## config.mk

```make
export PLATFORM = ihp-sg13g2
export DESIGN_NAME = nes_reader
export DESIGN_NICKNAME = d
export VERILOG_FILES = /design/src/rtl/nes_pkg.sv /design/src/rtl/nes_tick.sv /design/src/rtl/nes_reader.sv
export SDC_FILE = /design/constraint.sdc
export NUM_CORES = 1
export LEC_CHECK = 0
export ABC_AREA = 1
export BUFFER_PORTS_ARGS = -buffer_cell sg13g2_buf_2
export CORE_MARGIN = 20
export CORE_UTILIZATION = 50
export CTS_CLUSTER_DIAMETER = 40
export CTS_CLUSTER_SIZE = 5
export DETAILED_ROUTE_END_ITERATION = 7
export GPL_TIMING_DRIVEN = 0
export PLACE_DENSITY = 0.73
export SLEW_MARGIN = 20
export SYNTH_ARGS = -nofsm -noshare
export SYNTH_HDL_FRONTEND = slang
export SYNTH_SLANG_ARGS = --single-unit
```

## constraint.sdc

```tcl
create_clock -name clk -period 1 [get_ports clk]
set_input_delay 0.2 -clock clk [delete_from_list [all_inputs] [get_ports clk]]
set_output_delay 0.2 -clock clk [all_outputs]
set_load 0.05 [all_outputs]
```

## src/rtl/nes_pkg.sv

```systemverilog
// Shared types and constants for the NES controller reader.
package nes_pkg;

    typedef enum logic [2:0] {
        IDLE,
        LATCH,
        SAMPLE,
        PULSE,
        DONE
    } nes_state_t;

    localparam int NES_BITS    = 8;
    localparam int LATCH_TICKS = 2;

    localparam int BTN_A      = 7;
    localparam int BTN_B      = 6;
    localparam int BTN_SELECT = 5;
    localparam int BTN_START  = 4;
    localparam int BTN_UP     = 3;
    localparam int BTN_DOWN   = 2;
    localparam int BTN_LEFT   = 1;
    localparam int BTN_RIGHT  = 0;

endpackage

```

## src/rtl/nes_tick.sv

```systemverilog
// Protocol tick generator: counts 0..TICK_DIV-1, flags the last cycle of each tick.
module nes_tick #(
    parameter int TICK_DIV = 151
) (
    input  logic clk,
    input  logic reset_n,
    input  logic clr,
    output logic tick_end
);

    localparam logic [9:0] LAST = 10'(TICK_DIV - 1);

    logic [9:0] cnt;

    always_ff @(posedge clk or negedge reset_n) begin
        if (!reset_n)
            cnt <= '0;
        else if (clr || cnt == LAST)
            cnt <= '0;
        else
            cnt <= cnt + 10'd1;
    end

    assign tick_end = (cnt == LAST);

endmodule

```

## src/rtl/nes_reader.sv

```systemverilog
// NES pad serial reader: drives LATCH/CLOCK, shifts in 8 buttons, presents an active-high word.
// Optional NES_SYNC_EN adds a 2-flop synchronizer on nes_data.
module nes_reader
    import nes_pkg::*;
#(
    parameter int TICK_DIV = 151
) (
    input  logic       clk,
    input  logic       reset_n,
    input  logic       start,
    input  logic       nes_data,
    output logic       nes_latch,
    output logic       nes_clk,
    output logic [7:0] buttons,
    output logic       valid,
    output logic       busy
);

    nes_state_t        state;
    logic [2:0]        bit_idx;
    logic [6:0]        shift;   // first 7 bits; the 8th goes straight into buttons
    logic              data_s;
    logic              tick_end;
    logic              adv;
    logic              tick_clr;

`ifdef NES_SYNC_EN
    logic [1:0] sync;
    always_ff @(posedge clk or negedge reset_n) begin
        if (!reset_n)
            sync <= 2'b11;
        else
            sync <= {sync[0], nes_data};
    end
    assign data_s = sync[1];
`else
    assign data_s = nes_data;
`endif

    // Counter restarts on every state change and is held clear while idle.
    always_comb begin
        adv = 1'b0;
        if (tick_end) begin
            case (state)
                LATCH:   adv = (bit_idx == 3'(LATCH_TICKS - 1));
                SAMPLE:  adv = 1'b1;
                PULSE:   adv = 1'b1;
                default: adv = 1'b0;
            endcase
        end
        tick_clr = (state == IDLE) || adv;
    end

    nes_tick #(.TICK_DIV(TICK_DIV)) u_tick (
        .clk      (clk),
        .reset_n  (reset_n),
        .clr      (tick_clr),
        .tick_end (tick_end)
    );

    always_ff @(posedge clk or negedge reset_n) begin
        if (!reset_n) begin
            state     <= IDLE;
            bit_idx   <= '0;
            shift     <= '0;
            buttons   <= '0;
            nes_latch <= 1'b0;
            nes_clk   <= 1'b0;
            valid     <= 1'b0;
            busy      <= 1'b0;
        end else begin
            case (state)
                IDLE: begin
                    valid <= 1'b0;
                    if (start) begin
                        state     <= LATCH;
                        bit_idx   <= '0;
                        nes_latch <= 1'b1;
                        busy      <= 1'b1;
                    end
                end
                // bit_idx doubles as the latch tick count here
                LATCH: begin
                    if (tick_end) begin
                        if (bit_idx == 3'(LATCH_TICKS - 1)) begin
                            state     <= SAMPLE;
                            bit_idx   <= '0;
                            nes_latch <= 1'b0;
                        end else begin
                            bit_idx <= bit_idx + 3'd1;
                        end
                    end
                end
                SAMPLE: begin
                    if (tick_end) begin
                        shift <= {shift[5:0], ~data_s};
                        if (bit_idx == 3'(NES_BITS - 1)) begin
                            state   <= DONE;
                            buttons <= {shift, ~data_s};
                            valid   <= 1'b1;
                        end else begin
                            state   <= PULSE;
                            bit_idx <= bit_idx + 3'd1;
                            nes_clk <= 1'b1;
                        end
                    end
                end
                PULSE: begin
                    if (tick_end) begin
                        state   <= SAMPLE;
                        nes_clk <= 1'b0;
                    end
                end
                DONE: begin
                    state <= IDLE;
                    valid <= 1'b0;
                    busy  <= 1'b0;
                end
                default: state <= IDLE;
            endcase
        end
    end

endmodule

```

==> results of run 1 <==
stage by stage:
step	TNS, ps	hold WS (ps)	instance area, µm²
3_5_place_dp	-4090	281	3140
4_1_cts	-150	130	3520
3_3_place_gp	-1160	278	3080
5_1_grt	-2080	125	3610
2_1_floorplan	0	267	2940
6_report	-518	136	3610
cell usage in the layout (no fill, tap or decap), drive strengths merged:
master	n
a21o	1
a21oi	4
a22oi	1
buf	58
dfrbpq	35
inv	32
mux2	1
nand2	46
nand2b	3
nand3	8
nand4	2
nor2	21
nor2b	4
nor3	11
o21ai	18
power by group:
part	internal, µW	total (µW)	switching [µW]
registers	1850	1850	0
logic	7.75	28.5	20.7
clock network	344	663	319
total	2210	2540	339
worst reg2reg max path: stages, from the launching register on:
cell	delay, ps
dfrbpq_2	200
inv_2	30
nand2_1	60
nor3_2	140
nand2_2	100
buf_2	110
nand2_2	40
nand3_1	130
buf_1	100
nor2_1	50
area by class of cell:
cell class                      count  area [µm²]  area share [%]
Buffer                              1        14.5           0.402
Sequential cell                    35        1730            47.8
Timing Repair Buffer               48         419            11.6
Inverter                           27         174            4.82
Clock inverter                      5        27.2           0.753
Clock buffer                        9         131            3.62
Multi-Input combinational cell    120        1120            31.0
metal layers:
layer,vias to the layer above,global-route usage [%]
Metal1,727,-
Metal4,0,0
Metal3,22,7.27
Metal2,624,14.5
Metal5,-,0
path summary, 6_finish.rpt:
path / start / end / slack [ps]
setup / recovery: u_tick.cnt[8] / state[2] / -80
hold reg to reg: shift[3] / shift[3] / 290
hold / removal: nes_data / buttons[0] / 140
max in group asynchronous: reset_n / buttons[5] / 170
min in group asynchronous: reset_n / buttons[4] / 420
setup reg to reg: u_tick.cnt[8] / state[2] / -80
kinds of logic after synthesis:
family,Yosys count,synth area share [%]
AO/OA/AOI/OAI,24,7.58
buffers and inverters,29,6.29
flip-flops,35,58.3
multiplexers,1,0.617
AND/OR/NAND/NOR,95,27.3
what timing repair did:
| item | in CTS | in global routing |
|---|---|---|
| setup buffers | 18 | 10 |
| pin swaps | 15 | 16 |
| gates resized for setup | 31 | 13 |
| endpoints found under the setup margin | 31 | 32 |
registers in the layout, summed over array words and instances, names as in the netlist:
register / cells
buttons: 8
valid: 1
busy: 1
nes_clk: 1
nes_latch: 1
state: 3
shift: 7
u_tick.cnt: 10
bit_idx: 3
==> out/metrics.csv, run 1 <==
stage;metric;value;unit
hold_path;Hold Crit Class;in -> reg;
hold_path;WHS Path Cells;2;
worst_setup_path;CP required;1100;ps
yosys;Post-Syn Nets;188;
clock_network;H-tree levels;3;
worst_setup_path;CP delay by family, top;simple AND/OR/NAND/NOR gates;
yosys;post-synth top area share;58.3;%
timing;min cycle time layout;1080;ps
drt;Vias/cell;5.60;
worst_setup_path;Largest stage delay, worst path;200;ps
timing;Final Setup Violations;16;
place;port bufs;15;
worst_setup_path;WP depth;9;
worst_setup_path;Max FO, Critical Path;3;
worst_setup_path;most used cell along the critical path;nand2_2;
finish;n_diodes;0;
yosys;Avg Cell Area, Syn;16.0;µm²
worst_setup_path;worst path arrival time;1180;ps
pwr;Pleak;0.135;µW
drt;drt total wl;5210;µm
finish;Filler Cell Count;284;
yosys;Synth Warn #;1;
floorplan;core area;5480;µm²
yosys;cell taking the most area after synthesis;dfrbpq_1;
clock_network;CTS clk-pin slew, worst paths;40;ps
timing;crit share post-route;108;%
clock_network;number of buffers created by CTS;9;
clock_network;# hold bufs at CTS;0;
drt;average wire per standard cell;21.3;µm
worst_setup_path;Setup crit end kind;flop;
yosys;mapped cell area;2940;µm²
place;DP HPWL;3440;µm
pwr;power per cell area;704;nW/µm²
worst_setup_path;Worst Setup Path Type;reg -> reg;
outcome;violated checks;setup timing;
drt;Pre-antenna DRT Iters;4;
place;Placed Cells;207;
yosys;Yosys cell types;22;
timing;clk_skew;5.52;ps
worst_setup_path;CP Buf/Inv Count;3;
worst_setup_path;Worst Reg-to-Reg Cells;9;
job;Max-Cap Viols;0;
yosys;cell count after synthesis;184;
yosys;Synth Flop Type;dfrbpq_1;
place;GPL Wtd Cong;0.480;
timing;Fin. Hold Viols;0;
finish;non-filler cells, final;245;
clock_network;Root Buffer;buf_4;
pwr;Max IR drop VDD;0.0108;V
floorplan;die width;117;µm
timing;max-fanout violation count;0;
global_routing;vias in the first global route;1306;
timing;maximum clock frequency;0.927;GHz
drt;Metal3 wire length;1980;µm
drt;DR top layer;Metal4;
drt;DRC;0;
finish;Layout Area Growth over Synthesis;22.7;%
clock_network;Worst-Skew Late Latency;220;ps
worst_setup_path;Critical Path, Cell by Cell;inv_2 -> nand2_1 -> nor3_2 -> nand2_2 -> buf_2 -> nand2_2 -> nand3_1 -> buf_1 -> nor2_1;
timing;fin worst setup slack;-78.2;ps
floorplan;row count;19;
drt;DR WL Metal4;124;µm
timing;worst rel slew slack;90.5;%
global_routing;first-pass GRT wire length;8010;µm
clock_network;CTS Buffer Depth;2;
place;dpl ws;-233;ps
global_routing;maximum number of pins on one net before global-route repair;9;
yosys;register area share after synthesis;58.3;%
clock_network;CTS tree;built;
finish;fin util;65.9;%
outcome;status;finished with violations;
yosys;FF+latch count, synth;35;
worst_setup_path;Startpoint Class;flop;
floorplan;Initial Utilization;53.7;%
floorplan;height of the die;117;µm
finish;final net count;246;
pwr;Tot Pwr;2540;µW
drt;WL Metal2;3110;µm
yosys;ranking of synthesized cells by area;dfrbpq_1, nand2_1, o21ai_1, inv_1, nor2_1;
global_routing;Congestion Overflow GR;0;
global_routing;Tot GR Track Use;5.21;%
worst_setup_path;Crit-path slowest cell;dfrbpq_2;
drt;via count;1373;
yosys;commonest cells in the netlist;nand2_1, dfrbpq_1, inv_1;
finish;share of cells above drive strength 1;32.2;%
clock_network;clk sinks;35;
timing;Least-Margin Pin Slew;239;ps
timing;RSZ-0062 raised after global routing;yes;
timing;Slew Viols, Final;0;
global_routing;initial antenna violation count;0;
floorplan;DIE AREA;13600;µm²
floorplan;# Taps;0;
drt;initial DRC count;47;
yosys;most frequent cell after synthesis;nand2_1;
floorplan;io pins;16;
drt;antenna-violating nets left;0;
(Power assumes the default switching activity.)
==> run 2: changes to the inputs <==
- CELL_PAD_IN_SITES_DETAIL_PLACEMENT: not set -> 0
- CELL_PAD_IN_SITES_GLOBAL_PLACEMENT: not set -> 2
- CORE_UTILIZATION: 50 -> 35
- PLACE_DENSITY: 0.73 -> 0.76
==> run 2 against run 1 <==
Net effect:
- the flow still finishes with violations (setup timing)
- combinational power is 2% higher
- sequential share of layout area is 0.26 points lower
- clock power is 2% higher
- routed wire length is 0.83% lower
- non-clock buffer count stayed put
- die area is 27% higher
- worst setup slack better by 67 ps
- largest cell class unchanged
==> out/metrics.csv, run 2 (same netlist as run 1, synthesis figures left out) <==
stage;metric;value;unit;change
timing;max-fanout violation count;0;;unchanged
drt;Vias/cell;5.57;;was 5.60
clock_network;CTS clk-pin slew, worst paths;40;ps;about the same
drt;initial DRC count;53;;was 47
pwr;Gate power share;1.1;%;about the same
clock_network;Root Buffer;buf_4;;unchanged
worst_setup_path;Worst setup endpoint;bit_idx[2];;was state[2]
finish;most common cell after layout, fill and taps aside;nand2_1;;unchanged
worst_setup_path;CP required;1100;ps;about the same
drt;average wire per standard cell;21.1;µm;was 21.3 µm
pwr;Seq pwr share;72.4;%;was 72.8%
worst_setup_path;reg-to-reg endpoint;bit_idx[2];;was state[2]
global_routing;maximum number of pins on one net before global-route repair;9;;unchanged
place;DP HPWL;3560;µm;was 3440 µm
worst_setup_path;Setup crit end kind;flop;;unchanged
finish;Layout Area Growth over Synthesis;23.6;%;was 22.7%
worst_setup_path;Worst Reg-to-Reg Cells;9;;unchanged
worst_setup_path;WP depth;9;;unchanged
worst_setup_path;Crit. Startpoint;u_tick.cnt[4];;was u_tick.cnt[8]
timing;Least-Margin Pin Slew;234;ps;was 239 ps
timing;min cycle time layout;1010;ps;was 1080 ps
timing;worst rel slew slack;90.7;%;was 90.5%
outcome;status;finished with violations;;unchanged
place;port bufs;15;;unchanged
worst_setup_path;Max FO, Critical Path;4;;was 3
drt;Pre-antenna DRT Iters;4;;unchanged
pwr;Clk pwr share;26.5;%;was 26.1%
pwr;Pleak;0.284;µW;was 0.135 µW
drt;DRC;0;;unchanged
worst_setup_path;CP Buf/Inv Count;3;;unchanged
pwr;Max IR drop VDD;0.00335;V;was 0.0108 V
timing;setup TNS;-30.6;ps;was -518 ps
clock_network;CTS tree;built;;unchanged
worst_setup_path;CP delay by family, top;simple AND/OR/NAND/NOR gates;;unchanged
global_routing;Congestion Overflow GR;0;;unchanged
timing;crit share post-route;101;%;was 108%
finish;Largest regs;u_tick.cnt x10, buttons x8, shift x7;;unchanged
global_routing;first-pass GRT wire length;8240;µm;was 8010 µm
clock_network;number of buffers created by CTS;9;;unchanged
worst_setup_path;Largest stage delay, worst path;220;ps;was 200 ps
drt;antenna-violating nets left;0;;unchanged
floorplan;Initial Utilization;37.1;%;was 53.7%
timing;Final Setup Violations;5;;was 16
drt;via count;1365;;was 1373
pwr;power per cell area;704;nW/µm²;about the same
finish;share of cells above drive strength 1;31.4;%;was 32.2%
floorplan;io pins;16;;unchanged
floorplan;# Taps;0;;unchanged
floorplan;height of the die;132;µm;was 117 µm
floorplan;core area;7930;µm²;was 5480 µm²
clock_network;Worst-Skew Late Latency;230;ps;was 220 ps
floorplan;die width;132;µm;was 117 µm
worst_setup_path;Startpoint Class;flop;;unchanged
hold_path;Hold Crit Class;in -> reg;;unchanged
clock_network;# hold bufs at CTS;0;;unchanged
place;GPL Wtd Cong;0.479;;was 0.480
global_routing;Tot GR Track Use;4.35;%;was 5.21%
clock_network;CTS Buffer Depth;2;;unchanged
worst_setup_path;worst path arrival time;1110;ps;was 1180 ps
finish;max reg flops;10;;unchanged
pwr;cell internal pwr;2210;µW;about the same
timing;fin worst setup slack;-11.7;ps;was -78.2 ps
pwr;Tot Pwr;2560;µW;was 2540 µW
finish;n_diodes;0;;unchanged
timing;Slew Viols, Final;0;;unchanged
timing;maximum clock frequency;0.988;GHz;was 0.927 GHz
worst_setup_path;Crit-path slowest cell;dfrbpq_1;;was dfrbpq_2
timing;RSZ-0062 raised after global routing;yes;;unchanged
floorplan;row count;23;;was 19
job;Max-Cap Viols;0;;unchanged
pwr;sw frac;13.9;%;was 13.3%
timing;clk_skew;7.81;ps;was 5.52 ps
outcome;violated checks;setup timing;;unchanged
global_routing;initial antenna violation count;0;;unchanged
finish;Largest Register;u_tick.cnt;;unchanged
floorplan;DIE AREA;17300;µm²;was 13600 µm²
finish;most frequent cells in the layout;nand2_1, dfrbpq_1, buf_1;;unchanged
worst_setup_path;RR Startpoint;u_tick.cnt[4];;was u_tick.cnt[8]
timing;Fin. Hold Viols;0;;unchanged
global_routing;vias in the first global route;1436;;was 1306
worst_setup_path;Worst Setup Path Type;reg -> reg;;unchanged
worst_setup_path;reg2reg setup slack;-10;ps;was -80 ps
pwr;NetSw;355;µW;was 339 µW
worst_setup_path;most used cell along the critical path;nand2_2;;unchanged
clock_network;H-tree levels;3;;unchanged
worst_setup_path;Critical Path, Cell by Cell;inv_1 -> nor3_2 -> nand2_2 -> buf_2 -> nand2_1 -> nand2_2 -> inv_2 -> a21oi_1 -> nor2_1;;was inv_2 -> nand2_1 -> nor3_2 -> nand2_2 -> buf_2 -> nand2_2 -> nand3_1 -> buf_1 -> nor2_1
finish;Filler Cell Count;494;;was 284
drt;drt total wl;5170;µm;was 5210 µm
clock_network;clk sinks;35;;unchanged
finish;final net count;246;;unchanged
==> run 2: final cells by class <==
type,instances,area [µm²],share of cell area [%]
sequential,35,1730,47.6
multi-input combinational,120,1120,30.7
timing repair buffer,47,428,11.8
inverter,27,165,4.54
clock buffer,9,131,3.59
buffer,2,38.1,1.05
clock inverter,5,27.2,0.749
==> run 2: worst min-delay path by stage <==
stage	start	endpoint	slack (ps)	depth (start not counted)
5_1_grt	nes_data	shift[0]	110	2
2_1_floorplan	shift[6]	shift[6]	270	2
3_5_place_dp	shift[3]	shift[3]	280	2
6_report	nes_data	shift[0]	130	2
3_3_place_gp	shift[6]	shift[6]	280	2
4_1_cts	nes_data	shift[0]	120	2
==> run 2: per-stage QoR <==
step / hold slack, ps / instances / setup slack, ps / utilization [%] / cell area (µm²)
after floorplan: 267 / 184 / 40.0 / - / 2940
after global placement: 278 / 199 / -101 / 38.8 / 3080
after detailed placement: 282 / 207 / -291 / 39.6 / 3140
after CTS: 119 / 237 / -39.8 / 44.1 / 3500
after global routing: 114 / 245 / -79.5 / 45.9 / 3640
final: 131 / 245 / -11.7 / 45.9 / 3640
==> run 2: power by group through the flow <==
stage / sequential (µW) / combinational, µW / clock, µW
2_1_floorplan: 1870 / 1.30 / 0
6_report: 1850 / 29.0 / 678
5_1_grt: 1850 / 32.5 / 760
4_1_cts: 1850 / 30.2 / 704
3_5_place_dp: 1870 / 29.9 / 0
3_3_place_gp: 1870 / 22.7 / 0
==> run 2: metal layers <==
layer	track usage (%)	routed length (µm)
Metal2	10.2	2710
Metal3	7.53	2360
Metal4	0	95
Metal5	0	0
==> run 2: what timing repair did <==
action | CTS | global route
setup endpoints to repair | 31 | 32
setup buffers | 16 | 9
gates resized for setup | 24 | 17
pin swaps | 9 | 14
